`config.mk`:
```
export PLATFORM = asap7
export DESIGN_NAME = fetch_stage
export DESIGN_NICKNAME = d
export VERILOG_FILES = /design/src/rtl/fetch_stage_pkg.sv /design/src/rtl/fetch_stage_if_id.sv /design/src/rtl/fetch_stage.sv
export SDC_FILE = /design/constraint.sdc
export NUM_CORES = 1
export LEC_CHECK = 0
export BUFFER_PORTS_ARGS = -buffer_cell BUFx2_ASAP7_75t_R
export CAP_MARGIN = 20
export CORE_MARGIN = 1
export CORE_UTILIZATION = 55
export CORNER = TC
export CTS_BUF_LIST = BUFx2_ASAP7_75t_R
export CTS_CLUSTER_DIAMETER = 15
export DETAILED_ROUTE_END_ITERATION = 10
export GPL_TIMING_DRIVEN = 0
export PLACE_DENSITY = 0.83
export SYNTH_ARGS = -nofsm -noshare
export SYNTH_HDL_FRONTEND = slang
export SYNTH_HIERARCHICAL = 1
export SYNTH_MINIMUM_KEEP_SIZE = 0
export SYNTH_SLANG_ARGS = --single-unit
```
`constraint.sdc`:
```
# times in ps, capacitances in fF
create_clock -name clk -period 655 [get_ports clk]
set_input_delay 65.5 -clock clk [delete_from_list [all_inputs] [get_ports clk]]
set_output_delay 65.5 -clock clk [all_outputs]
set_load 1 [all_outputs]
```
`src/rtl/fetch_stage_pkg.sv`:
```
// Shared definitions for the instruction fetch stage.
package fetch_stage_pkg;

  localparam int unsigned FETCH_COUNT_WIDTH = 16;

  // Fetch control state: BOOT inserts one bubble after reset, RUN fetches.
  typedef enum logic {
    BOOT = 1'b0,
    RUN  = 1'b1
  } fsm_state_e;

  // MIPS nop (sll $0,$0,0) used as the bubble instruction.
  localparam logic [31:0] NOP = 32'h0000_0000;

  // Default start of the text segment.
  localparam logic [31:0] DEFAULT_TEXT_BASE = 32'h0040_0000;

endpackage : fetch_stage_pkg

```
`src/rtl/fetch_stage_if_id.sv`:
```
// IF/ID pipeline register: clear (bubble) beats enable (hold when low).
module if_id_register
  import fetch_stage_pkg::*;
#(
  parameter int unsigned DATA_WIDTH = 32
) (
  input  logic                  clk,
  input  logic                  reset,
  input  logic                  enable,
  input  logic                  clear,
  input  logic [DATA_WIDTH-1:0] instr_i,
  input  logic [DATA_WIDTH-1:0] pcplus4_i,
  output logic [DATA_WIDTH-1:0] instr_o,
  output logic [DATA_WIDTH-1:0] pcplus4_o,
  output logic                  valid_o
);

  logic [DATA_WIDTH-1:0] instr_q, instr_d;
  logic [DATA_WIDTH-1:0] pcplus4_q, pcplus4_d;
  logic                  valid_q, valid_d;

  // Next contents: bubble on clear, new instruction on enable, else hold.
  always_comb begin
    instr_d   = instr_q;
    pcplus4_d = pcplus4_q;
    valid_d   = valid_q;
    if (clear) begin
      instr_d   = DATA_WIDTH'(NOP);
      pcplus4_d = '0;
      valid_d   = 1'b0;
    end else if (enable) begin
      instr_d   = instr_i;
      pcplus4_d = pcplus4_i;
      valid_d   = 1'b1;
    end
  end

  // Register update with asynchronous clear to a bubble.
  always_ff @(posedge clk or negedge reset) begin
    if (!reset) begin
      instr_q   <= DATA_WIDTH'(NOP);
      pcplus4_q <= '0;
      valid_q   <= 1'b0;
    end else begin
      instr_q   <= instr_d;
      pcplus4_q <= pcplus4_d;
      valid_q   <= valid_d;
    end
  end

  assign instr_o   = instr_q;
  assign pcplus4_o = pcplus4_q;
  assign valid_o   = valid_q;

endmodule : if_id_register

```
`src/rtl/fetch_stage.sv`:
```
// Instruction fetch stage: PC register, redirect mux, IF/ID register, fetch counter.
module fetch_stage
  import fetch_stage_pkg::*;
#(
  parameter int unsigned           DATA_WIDTH   = 32,
  parameter logic [DATA_WIDTH-1:0] TEXT_BASE    = DATA_WIDTH'(DEFAULT_TEXT_BASE),
  parameter int unsigned           MEMORY_DEPTH = 32
) (
  input  logic                         clk,
  input  logic                         reset,
  input  logic                         Stall,
  input  logic                         Flush,
  input  logic                         BranchTaken,
  input  logic [DATA_WIDTH-1:0]        BranchTarget,
  input  logic [DATA_WIDTH-1:0]        Instruction_i,
  output logic [DATA_WIDTH-1:0]        MemAddress_o,
  output logic [DATA_WIDTH-1:0]        PC_o,
  output logic [DATA_WIDTH-1:0]        IF_ID_Instruction_o,
  output logic [DATA_WIDTH-1:0]        IF_ID_PCPlus4_o,
  output logic                         IF_ID_Valid_o,
  output logic [FETCH_COUNT_WIDTH-1:0] FetchCount_o
);

  fsm_state_e                   state_q, state_d;
  logic [DATA_WIDTH-1:0]        pc_q, pc_d;
  logic [FETCH_COUNT_WIDTH-1:0] count_q, count_d;
  logic [DATA_WIDTH-1:0]        pc_plus4_c;
  logic                         ifid_clear_c;
  logic                         pc_in_text_c;
  logic                         unused_ok_c;

  assign pc_plus4_c   = pc_q + DATA_WIDTH'(4);
  assign MemAddress_o = pc_q - TEXT_BASE;

  // Out-of-range fetch proceeds unchanged; the window flag is informational only.
  assign pc_in_text_c = (MemAddress_o < DATA_WIDTH'(4 * MEMORY_DEPTH));
  assign unused_ok_c  = ^{BranchTarget[1:0], pc_in_text_c};

  // Next state, next PC, IF/ID clear and fetch count.
  always_comb begin
    state_d      = state_q;
    pc_d         = pc_q;
    count_d      = count_q;
    ifid_clear_c = 1'b0;
    case (state_q)
      BOOT: begin
        state_d      = RUN;
        pc_d         = TEXT_BASE;
        ifid_clear_c = 1'b1;
      end
      RUN: begin
        if (BranchTaken) begin
          pc_d = {BranchTarget[DATA_WIDTH-1:2], 2'b00};
        end else if (!Stall) begin
          pc_d = pc_plus4_c;
        end
        ifid_clear_c = Flush | BranchTaken;
        if (!ifid_clear_c && !Stall) begin
          count_d = count_q + FETCH_COUNT_WIDTH'(1);
        end
      end
      default: begin
        state_d      = BOOT;
        ifid_clear_c = 1'b1;
      end
    endcase
  end

  // State, PC and counter registers.
  always_ff @(posedge clk or negedge reset) begin
    if (!reset) begin
      state_q <= BOOT;
      pc_q    <= TEXT_BASE;
      count_q <= '0;
    end else begin
      state_q <= state_d;
      pc_q    <= pc_d;
      count_q <= count_d;
    end
  end

  assign PC_o         = pc_q;
  assign FetchCount_o = count_q;

  if_id_register #(
    .DATA_WIDTH (DATA_WIDTH)
  ) u_if_id (
    .clk       (clk),
    .reset     (reset),
    .enable    (~Stall),
    .clear     (ifid_clear_c),
    .instr_i   (Instruction_i),
    .pcplus4_i (pc_plus4_c),
    .instr_o   (IF_ID_Instruction_o),
    .pcplus4_o (IF_ID_PCPlus4_o),
    .valid_o   (IF_ID_Valid_o)
  );

endmodule : fetch_stage

```
`asap7_excerpts/config.mk`:
```
# From asap7/config.mk (excerpt)
# The design's config.mk overrides what is set with ?=.
export DONT_USE_CELLS          = *x1p*_ASAP7* *xp*_ASAP7*
export DONT_USE_CELLS          += SDF* ICG*
export IO_PLACER_H             ?= M4
export IO_PLACER_V             ?= M5
export MIN_ROUTING_LAYER       ?= M2
export MIN_CLK_ROUTING_LAYER   ?= M4
export MAX_ROUTING_LAYER       ?= M7
```
`asap7_excerpts/tech.lef`:
```
# From asap7/lef/asap7_tech_1x_201209.lef (excerpt)
LAYER M2
  TYPE ROUTING ;
  DIRECTION HORIZONTAL ;
  WIDTH 0.018 ;
  PITCH 0.045 0.036 ;
END M2
LAYER M3
  TYPE ROUTING ;
  DIRECTION VERTICAL ;
  PITCH 0.036 ;
  WIDTH 0.018 ;
END M3
LAYER M4
  TYPE ROUTING ;
  DIRECTION HORIZONTAL ;
  PITCH 0.048 ;
  WIDTH 0.024 ;
END M4
LAYER M5
  TYPE ROUTING ;
  DIRECTION VERTICAL ;
  PITCH 0.048 ;
  WIDTH 0.024 ;
END M5
LAYER M6
  TYPE ROUTING ;
  DIRECTION HORIZONTAL ;
  PITCH 0.064 ;
  WIDTH 0.032 ;
END M6
LAYER M7
  TYPE ROUTING ;
  DIRECTION VERTICAL ;
  PITCH 0.064 ;
  WIDTH 0.032 ;
  TYPE ROUTING ;
  DIRECTION VERTICAL ;
END M7
# From asap7/lef/asap7sc7p5t_28_R_1x_220121a.lef (excerpt)
SITE asap7sc7p5t
  CLASS CORE ;
  SIZE 0.054 BY 0.270 ;
END asap7sc7p5t
```
`asap7_excerpts/setRC.tcl`:
```
# From asap7/setRC.tcl (excerpt)
# Resistance in kohm and capacitance in fF, per um of wire. Final timing uses extracted values instead.
set_layer_rc -layer M2 -resistance 4.62311E-02 -capacitance 1.84542E-01
set_layer_rc -layer M3 -resistance 3.63251E-02 -capacitance 1.53955E-01
set_layer_rc -layer M4 -resistance 2.03083E-02 -capacitance 1.89434E-01
set_layer_rc -layer M5 -resistance 1.93005E-02 -capacitance 1.71593E-01
set_layer_rc -layer M6 -resistance 1.18619E-02 -capacitance 1.76146E-01
set_layer_rc -layer M7 -resistance 1.25311E-02 -capacitance 1.47030E-01
set_wire_rc -signal -resistance 3.23151E-02 -capacitance 1.73323E-01
set_wire_rc -clock -resistance 5.13971E-02 -capacitance 1.44549E-01
```
`asap7_excerpts/cells.lib`:
```
/* Excerpt of the cell library that the flow read, with its values unchanged. Cells: for some kinds
   of gate, the type with the most instances after synthesis of run 1. It also covers part of the
   worst setup path after layout of run 1. Delay tables are given for some arcs of that path. Where
   several tables fit an arc's edges, the slowest sets its delay; tables that set no delay on this
   path are left out. Further tables are examples, with their first few index points only. All files
   have the units and conditions of the first. Everything else is left out. */
/* asap7/lib/NLDM/asap7sc7p5t_INVBUF_RVT_TT_nldm_220122.lib.gz */
library (asap7sc7p5t_INVBUF_RVT_TT_nldm_211120) {
  delay_model : table_lookup;
  capacitive_load_unit (1,ff);
  leakage_power_unit : "1pW";
  time_unit : "1ps";
  voltage_unit : "1V";
  nom_temperature : 25;
  nom_voltage : 0.7;
  operating_conditions (PVT_0P7V_25C) {
    process : 1;
    temperature : 25;
    voltage : 0.7;
  }
  cell (INVx1_ASAP7_75t_R) {
    area : 0.04374;
    leakage_power () {
      value : 51.1588;
    }
    pin (Y) {
      direction : output;
      function : "!A";
      max_capacitance : 46.08;
    }
    pin (A) {
      direction : input;
      capacitance : 0.619928;
      rise_capacitance : 0.619928;
      fall_capacitance : 0.619647;
    }
  }
}
/* asap7/lib/NLDM/asap7sc7p5t_OA_RVT_TT_nldm_211120.lib.gz */
library (asap7sc7p5t_OA_RVT_TT_nldm_211120) {
  power_lut_template (power_template_7x7_x1) {
    variable_1 : input_transition_time;
    variable_2 : total_output_net_capacitance;
  }
  cell (OA21x2_ASAP7_75t_R) {
    area : 0.10206;
    leakage_power () {
      value : 177.822;
    }
    pin (Y) {
      direction : output;
      function : "(A1 * B) + (A2 * B)";
      max_capacitance : 92.16;
      internal_power () {
        related_pin : "B";
        when : "(!A1 * A2)";
        rise_power (power_template_7x7_x1) {
          index_1 ("5, 10, 20");
          index_2 ("1.44, 2.88");
          values ( \
            "0.171632, 0.179926", \
            "0.167973, 0.176017", \
            "0.163838, 0.167562" \
          );
        }
      }
    }
    pin (A1) {
      direction : input;
      capacitance : 0.554684;
      rise_capacitance : 0.547145;
      fall_capacitance : 0.554684;
    }
    pin (A2) {
      direction : input;
      capacitance : 0.584891;
      rise_capacitance : 0.583924;
      fall_capacitance : 0.584891;
    }
    pin (B) {
      direction : input;
      capacitance : 0.572654;
      rise_capacitance : 0.572654;
      fall_capacitance : 0.565111;
    }
  }
}
/* asap7/lib/NLDM/asap7sc7p5t_SEQ_RVT_TT_nldm_220123.lib */
library (asap7sc7p5t_SEQ_RVT_TT_nldm_220123) {
  power_lut_template (passive_power_template_7x1) {
    variable_1 : input_transition_time;
  }
  cell (DFFASRHQNx1_ASAP7_75t_R) {
    area : 0.37908;
    leakage_power () {
      value : 288.555;
    }
    pin (QN) {
      direction : output;
      function : "IQN";
      max_capacitance : 46.08;
    }
    pin (CLK) {
      direction : input;
      capacitance : 0.462899;
      rise_capacitance : 0.462899;
      fall_capacitance : 0.461096;
      internal_power () {
        when : "(!D * !RESETN * !SETN * !QN)";
        rise_power (passive_power_template_7x1) {
          index_1 ("5, 10");
          values ( \
            "0.267014, 0.264108" \
          );
        }
      }
    }
    pin (D) {
      direction : input;
      capacitance : 0.561679;
      rise_capacitance : 0.561679;
      fall_capacitance : 0.558755;
    }
    pin (RESETN) {
      direction : input;
      capacitance : 0.73979;
      rise_capacitance : 0.73979;
      fall_capacitance : 0.737324;
    }
    pin (SETN) {
      direction : input;
      capacitance : 1.07945;
      rise_capacitance : 1.07724;
      fall_capacitance : 1.07945;
    }
    ff (IQN,IQNN) {
      clear : "!SETN";
      clocked_on : "CLK";
      next_state : "!D";
      preset : "!RESETN";
    }
  }
}
/* asap7/lib/NLDM/asap7sc7p5t_SIMPLE_RVT_TT_nldm_211120.lib.gz */
library (asap7sc7p5t_SIMPLE_RVT_TT_nldm_211120) {
  lu_table_template (delay_template_7x7_x1) {
    variable_1 : input_net_transition;
    variable_2 : total_output_net_capacitance;
  }
  cell (AND2x2_ASAP7_75t_R) {
    area : 0.08748;
    leakage_power () {
      value : 149.786;
    }
    pin (Y) {
      direction : output;
      function : "(A * B)";
      max_capacitance : 92.16;
    }
    pin (A) {
      direction : input;
      capacitance : 0.483326;
      rise_capacitance : 0.483326;
      fall_capacitance : 0.470103;
    }
    pin (B) {
      direction : input;
      capacitance : 0.526322;
      rise_capacitance : 0.526025;
      fall_capacitance : 0.526322;
    }
  }
  cell (AND4x1_ASAP7_75t_R) {
    area : 0.10206;
    pin (Y) {
      direction : output;
      function : "(A * B * C * D)";
      max_capacitance : 46.08;
      timing () {
        related_pin : "D";
        timing_sense : positive_unate;
        timing_type : combinational;
        cell_rise (delay_template_7x7_x1) {
          index_1 ("5, 10, 20, 40, 80, 160, 320");
          index_2 ("0.72, 1.44, 2.88, 5.76, 11.52, 23.04, 46.08");
          values ( \
            "29.5886, 33.749, 40.7354, 53.0173, 76.1411, 121.677, 212.504", \
            "30.4969, 34.6569, 41.6379, 53.9234, 77.0467, 122.586, 213.414", \
            "32.0554, 36.2086, 43.1849, 55.4628, 78.6047, 124.145, 214.974", \
            "34.6562, 38.8643, 45.865, 58.1706, 81.3226, 126.866, 217.701", \
            "38.5655, 42.8539, 50.0161, 62.5208, 85.8363, 131.424, 222.226", \
            "44.3207, 48.7929, 56.1568, 68.806, 92.2608, 138.17, 229.015", \
            "52.2976, 57.1565, 64.9363, 77.9742, 101.703, 147.589, 238.849" \
          );
        }
      }
    }
    pin (A) {
      direction : input;
      capacitance : 0.59462;
      rise_capacitance : 0.593463;
      fall_capacitance : 0.59462;
    }
    pin (B) {
      direction : input;
      capacitance : 0.552521;
      rise_capacitance : 0.552521;
      fall_capacitance : 0.541169;
    }
    pin (C) {
      direction : input;
      capacitance : 0.549304;
      rise_capacitance : 0.549304;
      fall_capacitance : 0.53609;
    }
    pin (D) {
      direction : input;
      capacitance : 0.567779;
      rise_capacitance : 0.567779;
      fall_capacitance : 0.554802;
    }
  }
  cell (XNOR2x2_ASAP7_75t_R) {
    area : 0.16038;
    pin (Y) {
      direction : output;
      function : "(A * B) + (!A * !B)";
      max_capacitance : 92.16;
      timing () {
        related_pin : "B";
        timing_sense : negative_unate;
        timing_type : combinational;
        when : "!A";
        cell_fall (delay_template_7x7_x1) {
          index_1 ("5, 10, 20, 40, 80, 160, 320");
          index_2 ("1.44, 2.88, 5.76, 11.52, 23.04, 46.08, 92.16");
          values ( \
            "34.1295, 37.7838, 43.7251, 54.0229, 73.1925, 110.789, 185.707", \
            "35.6131, 39.2336, 45.1802, 55.4651, 74.6497, 112.252, 187.178", \
            "38.2382, 41.883, 47.8217, 58.1077, 77.2829, 114.908, 189.825", \
            "42.1618, 45.8018, 51.7357, 62.0223, 81.1895, 118.785, 193.701", \
            "47.7911, 51.4048, 57.3205, 67.564, 86.7248, 124.338, 199.27", \
            "55.7011, 59.3283, 65.2642, 75.5284, 94.6766, 132.29, 207.137", \
            "66.5066, 70.1011, 76.0546, 86.3914, 105.582, 143.169, 218.006" \
          );
        }
      }
    }
    pin (A) {
      direction : input;
      capacitance : 0.972655;
      rise_capacitance : 0.968393;
      fall_capacitance : 0.972655;
    }
    pin (B) {
      direction : input;
      capacitance : 0.940348;
      rise_capacitance : 0.940348;
      fall_capacitance : 0.83577;
    }
  }
}
```
## The excerpt's cells in the synthesized netlist of run 1

Instances and area:

| library cell | count | area of all instances (um^2) |
|---|---|---|
| INVx1 | 116 | 5.074 |
| DFFASRHQNx1 | 112 | 42.457 |
| OA21x2 | 86 | 8.777 |
| AND2x2 | 85 | 7.436 |
| XNOR2x2 | 43 | 6.896 |
| AND4x1 | 4 | 0.408 |
| other types (29) | 311 | 30.283 |
| all cells | 757 | 101.331 |

## Worst setup path after layout of run 1, arc by arc

Loads are pin plus wire capacitance. Wire resistance can move a delay away from a plain table lookup.

- Path type: register to output
- Clock arrival at the launching flip-flop: 73.3 ps

Arc by arc:

| library cell | arc | edges | wire delay to the input (ps) | slew at the input (ps) | fanout | output load (fF) | arc delay (ps) | arrival at the output (ps) |
|---|---|---|---|---|---|---|---|---|
| DFFASRHQNx1 | CLK -> QN | rise -> rise | 0.0 | 52.9 | 1 | 0.55 | 63.2 | 136.5 |
| BUFx2 | A -> Y | rise -> rise | 0.0 | 16.9 | 10 | 7.82 | 34.4 | 170.9 |
| AND4x1 | D -> Y | rise -> rise | 0.8 | 39.4 | 3 | 3.11 | 46.6 | 218.3 |
| AND3x1 | C -> Y | rise -> rise | 0.1 | 36.0 | 3 | 2.60 | 37.2 | 255.7 |
| AND3x1 | C -> Y | rise -> rise | 0.4 | 29.7 | 2 | 1.70 | 32.3 | 288.4 |
| AND2x2 | B -> Y | rise -> rise | 0.1 | 22.2 | 1 | 0.99 | 23.5 | 312.0 |
| XNOR2x2 | B -> Y | rise -> fall | 0.1 | 10.3 | 1 | 0.71 | 33.8 | 345.9 |
| BUFx2 | A -> Y | fall -> fall | 0.1 | 9.8 | 1 | 1.20 | 19.6 | 365.5 |

- Arrival time: 365.6 ps
- Data required time: 589.5 ps
- Setup slack: 223.9 ps

==> reports/metrics.cfg, run 1 <==
[floorplanning]
die_boundary_height_um = 15.6
dieArea_um2 = 243
effective_utilization_at_floorplan_pct = 56.7
placementRows = 49
top_level_ports = 214
core_um2 = 179
floorplan.die.width_um = 15.6

[clock_tree]
clock_tree.buffer_depth = 2
h_tree_levels = 3
clock_tree_from_tritoncts = done
cts_resized = 0
clock_latency_ps = 77
cts_root_cell = BUFx2_ASAP7_75t_R
hold_buffers = 3
clock_sinks = 112
clk_transition_reported_paths_ps = 56
postCtsSetupRepairBufs = 0
cts-buffers-inserted = 9

[worst_setup_path]
regToRegStartpoint = PC_o[2]
flop_to_flop_setup_slack_ps = 250
destination_of_the_critical_timing_path = MemAddress_o[31]
crit_required_ps = 590
worstSetupPathType = reg2out
timing.critical_path.arrival_ps = 366
ff2ff_path_depth = 9
cp_max_fo = 10
worstSetupStartpoint = PC_o[25]
capturing_element_type_of_the_critical_path = primary output
crit-reg2reg-capture = u_if_id/pcplus4_o[24]
critPathLaunchType = flop

[cells_and_area]
fin_nets = 1170
sequential_cell_area_um2 = 42.5
post_route_cells_drive_above_1_share_pct = 49.5
multi_input_comb_area_um2 = 47.3
num_antenna_cells = 0
flow.area_growth_from_synthesis_pct = 25.4
fillers = 984

[hold_path]
holdCritStartpoint = BranchTarget[17]
worstHoldPathType = in2reg

[grt]
top_usage_layer = M2
first_global_vias = 7061
global_route.usage.m3_pct = 22.5
grt_pass1_wl_um = 3540
globalRouteTotalUtil_pct = 11.3
grt_max_degree = 45
globalRoutem2Util_pct = 26.4
grt_overflow = 0
routing_usage_on_m4_pct = 3.77

[timing]
worst_clock_skew_ps = 10.8
max_slew.worst_pin.slew_ps = 104
final_min_period_over_clock_period_pct = 65.8
finalMaxSlewViolations = 0
grt_setup_unrepaired = no
timing.final.crit_period_ps = 431
setup_viol = 0
final_sum_of_negative_setup_slack_ps = 0
setup_ws_ps = 224
slew_headroom_pct = 67.4
max_clock_freq_ghz = 2.32
hold_viol = 0

[synthesis]
adder_cell_share_of_the_synthesized_area_pct = 0
synth_area_um2 = 101
simple_gate_share_of_the_synthesized_area_pct = 24.4
synthArstFlopShare_pct = 100
synth_comb_area_leader = simple AND/OR/NAND/NOR gates
ys_ff_latch = 112
synth-xor-area-share_pct = 7.31
synth_top_cell_by_area = DFFASRHQNx1_ASAP7_75t_R
syn-mean-instance-area_um2 = 0.134
postSynthCellCount = 757
synthDominantCellAreaShare_pct = 41.9
synth.yosys.seq_area_share_pct = 41.9
post_synth_num_cell_types = 35
synth-warning-count = 33
synthFlopType = DFFASRHQNx1_ASAP7_75t_R
synthTopCellsByArea = DFFASRHQNx1_ASAP7_75t_R 42%, OA21x2_ASAP7_75t_R 8.7%, AND2x2_ASAP7_75t_R 7.3%, XNOR2x2_ASAP7_75t_R 6.8%, NOR2x1_ASAP7_75t_R 6.3%
synth-compound-area-share_pct = 14.9

[detailed_routing]
antenna_left = 0
m4RoutedLength_um = 282
m3_length_um = 1100
initialDrtViolationCount = 172
finalWirelength_um = 2270
detailroute.via_count = 7673
route.detailed.vias_per_inst = 6.37
route.detailed.wl_per_inst_um = 1.89
drt-pass1-iter-count = 4
detail_route.drc_violations = 0
drt-m2-wl_um = 812

[run_status]
outcome = finished, final reports clean

[place]
globalplace.congestion = 0.576
post_detailed_placement_half_perimeter_wirelength_um = 1790
detailedPlace.worstSlack_ps = 264
placement.io_buffers = 207

[power]
powerDensity_mw_per_mm2 = 2750
cellLeakagePower_nw = 99.1
ir_worst_vdd_v = 0.00106

[flow_run]
max_cap_violations = 0

## critical path, cell delays in order (launching register included)
cell and delay (ps):
DFFASRHQNx1_ASAP7_75t_R 63, BUFx2_ASAP7_75t_R 34, AND4x1_ASAP7_75t_R 47, AND3x1_ASAP7_75t_R 37
AND3x1_ASAP7_75t_R 32, AND2x2_ASAP7_75t_R 24, XNOR2x2_ASAP7_75t_R 34, BUFx2_ASAP7_75t_R 20
## sequential cells by signal, indices dropped and copies added (netlist names)
signal             count
PC_o                  30
u_if_id/instr_o       32
state_q                1
u_if_id/valid_o        1
u_if_id/pcplus4_o     32
FetchCount_o          16
## layout by cell type (no fill, tap or decap), types with 6 or more instances in the layout
cell type | netlist | final
BUFx3_ASAP7_75t_R | 6 | 7
OR2x2_ASAP7_75t_R | 12 | 12
OA21x2_ASAP7_75t_R | 86 | 86
TIEHIx1_ASAP7_75t_R | 2 | 113
OR3x1_ASAP7_75t_R | 35 | 35
XNOR2x2_ASAP7_75t_R | 43 | 43
AND2x2_ASAP7_75t_R | 85 | 85
BUFx6f_ASAP7_75t_R | 13 | 13
NAND2x1_ASAP7_75t_R | 12 | 12
NOR2x1_ASAP7_75t_R | 73 | 73
INVx1_ASAP7_75t_R | 116 | 116
OAI21x1_ASAP7_75t_R | 14 | 14
DFFASRHQNx1_ASAP7_75t_R | 112 | 112
OR4x1_ASAP7_75t_R | 23 | 23
OA211x2_ASAP7_75t_R | 10 | 10
BUFx2_ASAP7_75t_R | 53 | 277
AO21x1_ASAP7_75t_R | 11 | 11
AND3x1_ASAP7_75t_R | 9 | 9
TIELOx1_ASAP7_75t_R | 1 | 6
OR5x1_ASAP7_75t_R | 9 | 9
## kinds of logic (layout without fill, tap and decap cells)
| logic type | after synthesis | count (layout) |
|---|---|---|
| and+or+nand+nor | 270 | 270 |
| buffers and inverters | 189 | 422 |
| AOI/OAI and AO/OA | 137 | 137 |
| DFF | 112 | 112 |
| xor gates and xnor gates | 46 | 46 |
| other | 3 | 119 |
## cell usage after synthesis (2+ instances only)
master and n:
BUFx6f_ASAP7_75t_R 13, AND5x1_ASAP7_75t_R 2, OR3x1_ASAP7_75t_R 35, OA31x2_ASAP7_75t_R 2, AND2x2_ASAP7_75t_R 85, OR4x1_ASAP7_75t_R 23, XNOR2x1_ASAP7_75t_R 2, NOR2x1_ASAP7_75t_R 73
AND3x1_ASAP7_75t_R 9, AO21x1_ASAP7_75t_R 11, AO211x2_ASAP7_75t_R 2, AO221x1_ASAP7_75t_R 3, OR5x1_ASAP7_75t_R 9, XNOR2x2_ASAP7_75t_R 43, AND4x1_ASAP7_75t_R 4, NOR3x1_ASAP7_75t_R 4
OR2x2_ASAP7_75t_R 12, OA21x2_ASAP7_75t_R 86, BUFx3_ASAP7_75t_R 6, AOI21x1_ASAP7_75t_R 5, DFFASRHQNx1_ASAP7_75t_R 112, NAND2x1_ASAP7_75t_R 12, BUFx2_ASAP7_75t_R 53, NAND3x1_ASAP7_75t_R 2
TIEHIx1_ASAP7_75t_R 2, OAI21x1_ASAP7_75t_R 14, OA211x2_ASAP7_75t_R 10, INVx1_ASAP7_75t_R 116
## worst min-delay path by stage
| stage | end | slack [ps] | cells past startpoint |
|---|---|---|---|
| 2_1_floorplan | PC_o[22] | 39 | 0 |
| 3_5_place_dp | FetchCount_o[15] | 68 | 2 |
| 3_3_place_gp | FetchCount_o[15] | 66 | 2 |
| 4_1_cts | PC_o[24] | 0.009 | 3 |
| 5_1_grt | PC_o[21] | 0.03 | 2 |
| 6_report | PC_o[17] | 6 | 3 |
## power breakdown
part / switching (mW) / internal, mW / total, mW / leakage, nW
combinational: 0.0527 / 0.0570 / 0.110 / 80.9
sequential: 0.0109 / 0.138 / 0.149 / 16.9
clock: 0.0697 / 0.0207 / 0.0904 / 1.32
## metrics by stage
step / instance area, µm² / hold WS [ps] / cells / utilization, % / power (mW)
2_1_floorplan: 106 / 38.8 / 873 / - / 0.225
3_3_place_gp: 124 / 66.0 / 1178 / 69.6 / 0.260
3_5_place_dp: 125 / 67.6 / 1180 / 70.1 / 0.263
4_1_cts: 127 / 0.00906 / 1199 / 71.0 / 0.349
5_1_grt: 127 / 0.0290 / 1204 / 71.2 / 0.362
6_report: 127 / 5.62 / 1204 / 71.2 / 0.349
## per-layer routing
metal | share of wire, % | vias to the layer above
M7 | 0 | -
M6 | 0 | 0
M5 | 3.6 | 0
M4 | 12 | 118
M3 | 48 | 588
M2 | 36 | 4019
M1 | - | 2948
## cell type report
class / instances / share of cell area, %
flip-flops and latches: 112 / 33.4
tie cells: 119 / 4.10
multi-input cells: 453 / 37.2
inverters: 116 / 3.99
plain buffers: 73 / 5.04
well taps: 98 / 2.25
clock buffers: 10 / 0.574
clock inverters: 6 / 0.424
repair buffers: 217 / 13.0
Note: power is estimated with default switching activity, not from simulation.
==> inputs of run 2 (changes only) <==
==> constraint.sdc (replaced) <==
# times in ps, capacitances in fF
create_clock -name clk -period 440 [get_ports clk]
set_input_delay 44 -clock clk [delete_from_list [all_inputs] [get_ports clk]]
set_output_delay 44 -clock clk [all_outputs]
set_load 1 [all_outputs]
==> run 2 against run 1 <==
Clock skew decreased by 0.42 ps. Critical path depth unchanged. Routed wire length up 3.8%. Combinational power rose by 58%. Die area did not move. Non-clock buffer count up 68. Global-route usage is 0.44 points higher. Sequential share of layout area down 1.3 points. Clock power grew 48%. Largest power group unchanged.
==> reports/metrics.cfg, run 2 (synthesis gave the netlist of run 1 again) <==
[timing]
final_sum_of_negative_setup_slack_ps = 0  ; unchanged
setup_ws_ps = 31.1  ; -193 ps
grt_setup_unrepaired = no
fin_hold_ws_ps = 3.51  ; -2.11 ps
final_min_period_over_clock_period_pct = 92.9
hold_viol = 0  ; unchanged
max_slew.worst_pin.slew_ps = 136  ; +31.6 ps
max_clock_freq_ghz = 2.45
slew_headroom_pct = 57.5  ; -9.9 points
setup_viol = 0  ; unchanged
worst_clock_skew_ps = 10.3  ; -0.424 ps
finalMaxSlewViolations = 0  ; unchanged
timing.final.crit_period_ps = 409

[worst_setup_path]
critPathLaunchType = flop
worstSetupPathType = reg2out
cp_max_fo = 10  ; unchanged
destination_of_the_critical_timing_path = MemAddress_o[31]
flop_to_flop_setup_slack_ps = 35  ; -215 ps
regToRegStartpoint = PC_o[2]
crit-reg2reg-capture = u_if_id/pcplus4_o[24]
crit_required_ps = 396  ; -194 ps
capturing_element_type_of_the_critical_path = primary output
ff2ff_path_depth = 9  ; unchanged
timing.critical_path.arrival_ps = 365  ; about the same
worstSetupStartpoint = PC_o[25]

[cells_and_area]
sequential_cell_area_um2 = 42.5  ; unchanged
fillers = 927  ; -5.8%
multi_input_comb_area_um2 = 47.3  ; unchanged
post_layout_nonfiller_instances = 1272  ; +5.6%
flow.area_growth_from_synthesis_pct = 30.3
layout_common_cells = 345 x BUFx2_ASAP7_75t_R, 116 x INVx1_ASAP7_75t_R, 113 x TIEHIx1_ASAP7_75t_R
post_route_cells_drive_above_1_share_pct = 52.4  ; +2.9 points
num_antenna_cells = 0  ; unchanged
postLayoutCellArea_um2 = 132  ; +3.9%
layout.cells.most_common = BUFx2_ASAP7_75t_R
fin_nets = 1238  ; +5.8%
post-route-util_pct = 73.9  ; +2.8 points

[power]
internal-power_mw = 0.329  ; +52%
net-switching-power_mw = 0.201  ; +51%
p_clk_share_pct = 25.3  ; -0.6 points
comb_pwr_share_pct = 32.8  ; +1.4 points
ir_worst_vdd_v = 0.00159  ; +50%
post_route_total_power_mw = 0.530  ; +52%
cellLeakagePower_nw = 104  ; +4.7%
power.sequential.fraction_pct = 41.9  ; -0.8 points
switching_share_pct = 37.9  ; -0.25 points
powerDensity_mw_per_mm2 = 4020  ; +46%

[place]
place.detailed.instances = 1180  ; unchanged
globalplace.congestion = 0.576  ; unchanged
post_detailed_placement_half_perimeter_wirelength_um = 1790  ; unchanged
detailedPlace.worstSlack_ps = 48.5  ; -215 ps
placement.io_buffers = 207  ; unchanged
post_dp_cell_area_um2 = 125  ; unchanged

[run_status]
outcome = finished, final reports clean

[detailed_routing]
finalWirelength_um = 2360  ; +3.8%
initialDrtViolationCount = 188  ; +9.3%
route.detailed.wl_per_inst_um = 1.86  ; -1.7%
drt-pass1-iter-count = 6  ; +2
route.detailed.vias_per_inst = 6.30  ; -1.1%
antenna_left = 0  ; unchanged
detail_route.drc_violations = 0  ; unchanged
detailroute.via_count = 8014  ; +4.4%

[floorplanning]
placementRows = 49  ; unchanged
effective_utilization_at_floorplan_pct = 56.7  ; unchanged
die_boundary_height_um = 15.6  ; unchanged
dieArea_um2 = 243  ; unchanged
floorplan.die.width_um = 15.6  ; unchanged
top_level_ports = 214  ; unchanged
core_um2 = 179  ; unchanged

[clock_tree]
cts-buffers-inserted = 9  ; unchanged
cts_resized = 0  ; unchanged
clk_transition_reported_paths_ps = 57  ; about the same
clock_tree.buffer_depth = 2  ; unchanged
clock_tree_from_tritoncts = done
clock_latency_ps = 76  ; about the same
cts_root_cell = BUFx2_ASAP7_75t_R
h_tree_levels = 3  ; unchanged
clock_sinks = 112  ; unchanged
postCtsSetupRepairBufs = 0  ; unchanged

[hold_path]
worstHoldPathType = in2async

[grt]
globalRouteTotalUtil_pct = 11.8  ; +0.44 points
grt_max_degree = 45  ; unchanged
first_global_vias = 7397  ; +4.8%
grt_overflow = 0  ; unchanged
grt_pass1_wl_um = 3690  ; +4.4%

[flow_run]
max_cap_violations = 0  ; unchanged

[run 2: how the worst min path moves through the flow]
stage	slack, ps	endpoint	startpoint	cells after the start
after floorplan	17	PC_o[22]	reset	0
final	4	FetchCount_o[1]	reset	4
after global placement	66	FetchCount_o[15]	FetchCount_o[15]	2
after detailed placement	58	state_q	reset	1
after CTS	0.007	u_if_id/instr_o[28]	Instruction_i[28]	3
after global routing	0.3	FetchCount_o[1]	reset	4
[run 2: critical path, cell delays in order (launching register included)]
cell and delay (ps):
DFFASRHQNx1_ASAP7_75t_R 63, BUFx2_ASAP7_75t_R 34, AND4x1_ASAP7_75t_R 46, AND3x1_ASAP7_75t_R 38, AND3x1_ASAP7_75t_R 32, AND2x2_ASAP7_75t_R 23
XNOR2x2_ASAP7_75t_R 34, BUFx2_ASAP7_75t_R 20
[run 2: power groups by stage]
stage / Combinational (mW) / Sequential (mW) / Clock [mW]
global placement: 0.158 / 0.229 / 0
floorplan: 0.108 / 0.227 / 0
finish: 0.174 / 0.222 / 0.134
global route: 0.182 / 0.223 / 0.144
CTS: 0.173 / 0.222 / 0.136
detailed placement: 0.162 / 0.229 / 0
[run 2: final cells by class]
class                           count  area share [%]
Multi-Input combinational cell    453            35.8
Sequential cell                   112            32.2
Timing Repair Buffer              285            16.3
Buffer                             73            4.85
Tie cell                          119            3.94
Inverter                          116            3.84
Tap cell                           98            2.16
Clock buffer                       10           0.552
Clock inverter                      6           0.409
[run 2: timing repair]
item                       4_1_cts  5_1_grt
setup endpoints to repair        0        0
hold endpoints to repair        86        6
hold buffers                    70        6
[run 2: metal layers]
layer / GRT usage, % / wire length, µm / share of wire (%)
M4: 3.78 / 293 / 12
M2: 27.1 / 827 / 35
M7: 0 / 0 / 0
M6: 0 / 0 / 0
M5: 2.91 / 85 / 3.6
M3: 23.8 / 1160 / 49
==> inputs of run 3 (changes only) <==
--- a/config.mk
+++ b/config.mk
@@ -8,13 +8,14 @@
 export BUFFER_PORTS_ARGS = -buffer_cell BUFx2_ASAP7_75t_R
 export CAP_MARGIN = 20
 export CORE_MARGIN = 1
-export CORE_UTILIZATION = 55
+export CORE_UTILIZATION = 50
 export CORNER = TC
 export CTS_BUF_LIST = BUFx2_ASAP7_75t_R
 export CTS_CLUSTER_DIAMETER = 15
+export CTS_CLUSTER_SIZE = 20
 export DETAILED_ROUTE_END_ITERATION = 10
 export GPL_TIMING_DRIVEN = 0
-export PLACE_DENSITY = 0.83
+export PLACE_DENSITY = 0.8
 export SYNTH_ARGS = -nofsm -noshare
 export SYNTH_HDL_FRONTEND = slang
 export SYNTH_HIERARCHICAL = 1
==> constraint.sdc (replaced) <==
# times in ps, capacitances in fF
create_clock -name clk -period 350 [get_ports clk]
set_input_delay 35 -clock clk [delete_from_list [all_inputs] [get_ports clk]]
set_output_delay 35 -clock clk [all_outputs]
set_load 1 [all_outputs]
==> run 3 against run 2 <==
The run now ends with negative setup slack unresolved. Routed wire length rose by 9.9%. Clock skew decreased by 0.62 ps. Register-to-register slack got worse by 36 ps. Flip-flop and latch count stayed put. Via count grew 7.2%. Clock power rose by 31%. Core utilization decreased by 3.5 points. Combinational power rose by 37%.
==> reports/metrics.cfg, run 3 (synthesis gave the netlist of run 1 again) <==
[floorplanning]
placementRows = 52  ; +6.1%
effective_utilization_at_floorplan_pct = 50.8  ; -5.9 points
dieArea_um2 = 264  ; +8.7%
floorplan.die.width_um = 16.2  ; +4.3%
top_level_ports = 214  ; unchanged
die_boundary_height_um = 16.2  ; +4.3%
core_um2 = 199  ; +12%

[detailed_routing]
m3_length_um = 1300  ; +12%
drt-m2-wl_um = 890  ; +7.6%
route.detailed.vias_per_inst = 6.28  ; -0.29%
detailroute.via_count = 8594  ; +7.2%
drt-pass1-iter-count = 4  ; -2
detail_route.drc_violations = 0  ; unchanged
finalWirelength_um = 2600  ; +9.9%
route.detailed.wl_per_inst_um = 1.90  ; +2.2%
m4RoutedLength_um = 305  ; +4.1%
initialDrtViolationCount = 151  ; -20%
antenna_left = 0  ; unchanged

[timing]
timing.final.crit_period_ps = 369
fin_hold_ws_ps = 6.95  ; +3.44 ps
final_min_period_over_clock_period_pct = 106
setup_viol = 4  ; +4
max_slew.worst_pin.slew_ps = 159  ; +23.3 ps
slew_headroom_pct = 50.2  ; -7.3 points
worst_clock_skew_ps = 9.72  ; -0.624 ps
grt_setup_unrepaired = yes
max_clock_freq_ghz = 2.71
finalMaxSlewViolations = 0  ; unchanged
hold_viol = 0  ; unchanged
setup_ws_ps = -19.4  ; -50.6 ps

[cells_and_area]
layout.cells.most_common = BUFx2_ASAP7_75t_R
layout_common_cells = 387 x BUFx2_ASAP7_75t_R, 116 x INVx1_ASAP7_75t_R, 113 x TIEHIx1_ASAP7_75t_R
fin_nets = 1328  ; +7.3%
post_route_cells_drive_above_1_share_pct = 56.3  ; +3.9 points
num_antenna_cells = 0  ; unchanged
postLayoutCellArea_um2 = 141  ; +6.4%
flow.area_growth_from_synthesis_pct = 38.7
post_layout_nonfiller_instances = 1368  ; +7.5%

[hold_path]
holdCritStartpoint = BranchTarget[5]
worst_hold_end = PC_o[5]
hold_crit_depth = 5
worstHoldPathType = in2reg

[power]
internal-power_mw = 0.427  ; +30%
powerDensity_mw_per_mm2 = 4920  ; +22%
power.sequential.fraction_pct = 40.1  ; -1.8 points
net-switching-power_mw = 0.264  ; +31%
p_clk_share_pct = 25.3  ; about the same
post_route_total_power_mw = 0.691  ; +30%
switching_share_pct = 38.2  ; +0.29 points
comb_pwr_share_pct = 34.6  ; +1.8 points
ir_worst_vdd_v = 0.00185  ; +17%
cellLeakagePower_nw = 116  ; +12%

[clock_tree]
cts-buffers-inserted = 9  ; unchanged
h_tree_levels = 3  ; unchanged
cts_root_cell = BUFx2_ASAP7_75t_R
clock_tree_from_tritoncts = done
clock_sinks = 112  ; unchanged
clock_tree.buffer_depth = 2  ; unchanged
clk_transition_reported_paths_ps = 56  ; about the same
clock_latency_ps = 77  ; about the same

[run_status]
violations_in_the_final_reports = negative setup slack
outcome = complete, but fails checks

[worst_setup_path]
ff2ff_path_depth = 9  ; unchanged
flop_to_flop_setup_slack_ps = -1  ; -36 ps
cp_max_fo = 3  ; -7
critPathLaunchType = flop
crit-reg2reg-capture = u_if_id/pcplus4_o[27]
worst_path_max_delay_cell = DFFASRHQNx1_ASAP7_75t_R
critical_path_buf_inv_count = 1  ; -1
regToRegStartpoint = PC_o[22]
critical-path-top-delay-family = simple AND/OR/NAND/NOR gates
worstSetupPathType = reg2out
timing.critical_path.cells = AND4x1 -> AND3x2 -> AND3x1 -> AND2x2 -> XNOR2x2 -> BUFx3
timing.critical_path.arrival_ps = 334  ; -30 ps
capturing_element_type_of_the_critical_path = primary output
crit_required_ps = 315  ; -81 ps
cp_slowest_stage_delay_ps = 78  ; +15 ps

[place]
detailedPlace.worstSlack_ps = -42.3  ; -90.8 ps
place.detailed.instances = 1186  ; +0.51%
globalplace.congestion = 0.577  ; +0.28%
post_detailed_placement_half_perimeter_wirelength_um = 1820  ; +1.7%
placement.io_buffers = 207  ; unchanged
post_dp_cell_area_um2 = 126  ; +0.21%

[grt]
globalRouteTotalUtil_pct = 11.6  ; -0.21 points
grt_pass1_wl_um = 3940  ; +6.7%
grt_max_degree = 45  ; unchanged
first_global_vias = 7899  ; +6.8%
grt_overflow = 0  ; unchanged

[flow_run]
max_cap_violations = 0  ; unchanged

## run 3: cell type report
| cell class | instances | area (µm²) |
|---|---|---|
| clock inverters | 7 | 1.08 |
| plain buffers | 68 | 5.98 |
| multi-input cells | 453 | 47.5 |
| well taps | 104 | 3.03 |
| fillers | 1016 | 58.9 |
| inverters | 116 | 5.07 |
| repair buffers | 380 | 29.5 |
| clock buffers | 9 | 0.656 |
| flip-flops and latches | 112 | 42.5 |
| tie cells | 119 | 5.21 |
## run 3: power by group through the flow
| stage | Sequential, mW | Clock [mW] | Combinational [mW] |
|---|---|---|---|
| 5_1_grt | 0.278 | 0.190 | 0.250 |
| 3_3_place_gp | 0.288 | 0 | 0.199 |
| 6_report | 0.277 | 0.175 | 0.239 |
| 4_1_cts | 0.276 | 0.178 | 0.230 |
| 3_5_place_dp | 0.288 | 0 | 0.203 |
| 2_1_floorplan | 0.285 | 0 | 0.136 |
## run 3: repair_timing
action	in CTS	in global routing
gates cloned	0	0
setup endpoints to repair	32	30
setup buffers	35	12
hold endpoints to repair	96	34
gates resized for setup	21	4
pin swaps	21	18
hold buffers	91	34
## run 3: worst reg2reg max path, stage delays in order (launching register included)
cell and delay [ps]:
DFFASRHQNx1_ASAP7_75t_R 80, BUFx3_ASAP7_75t_R 30, OR5x1_ASAP7_75t_R 44, BUFx3_ASAP7_75t_R 24, OR3x2_ASAP7_75t_R 39, OR3x1_ASAP7_75t_R 35, OR3x1_ASAP7_75t_R 31, AOI21x1_ASAP7_75t_R 13
AND2x2_ASAP7_75t_R 20, OA21x2_ASAP7_75t_R 20
## run 3: worst max path at each step
stage                     startpoint               endpoint  cells after the start  slack [ps]
after floorplan              PC_o[2]  u_if_id/pcplus4_o[24]                      9         -16
after global routing        PC_o[22]       MemAddress_o[31]                      6         -31
after CTS                   PC_o[22]       MemAddress_o[31]                      7         -31
after global placement       PC_o[2]  u_if_id/pcplus4_o[24]                      9         -43
after detailed placement     PC_o[2]  u_if_id/pcplus4_o[24]                      9         -42
final                       PC_o[22]       MemAddress_o[31]                      6         -19
## run 3: layer usage
layer	up-vias	global-route usage [%]	part of all wire (%)
M7	-	0	0
M6	0	0	0
M5	0	3.60	3.9
M4	119	2.88	12
M3	704	23.9	50
M2	4509	26.0	34
M1	3262	-	-
## run 3: stage by stage
stage | utilization (%) | TNS, ps
floorplan | - | -41.2
global placement | 62.6 | -390
detailed placement | 62.9 | -414
CTS | 69.0 | -140
global route | 70.5 | -72.1
finish | 70.5 | -37.4
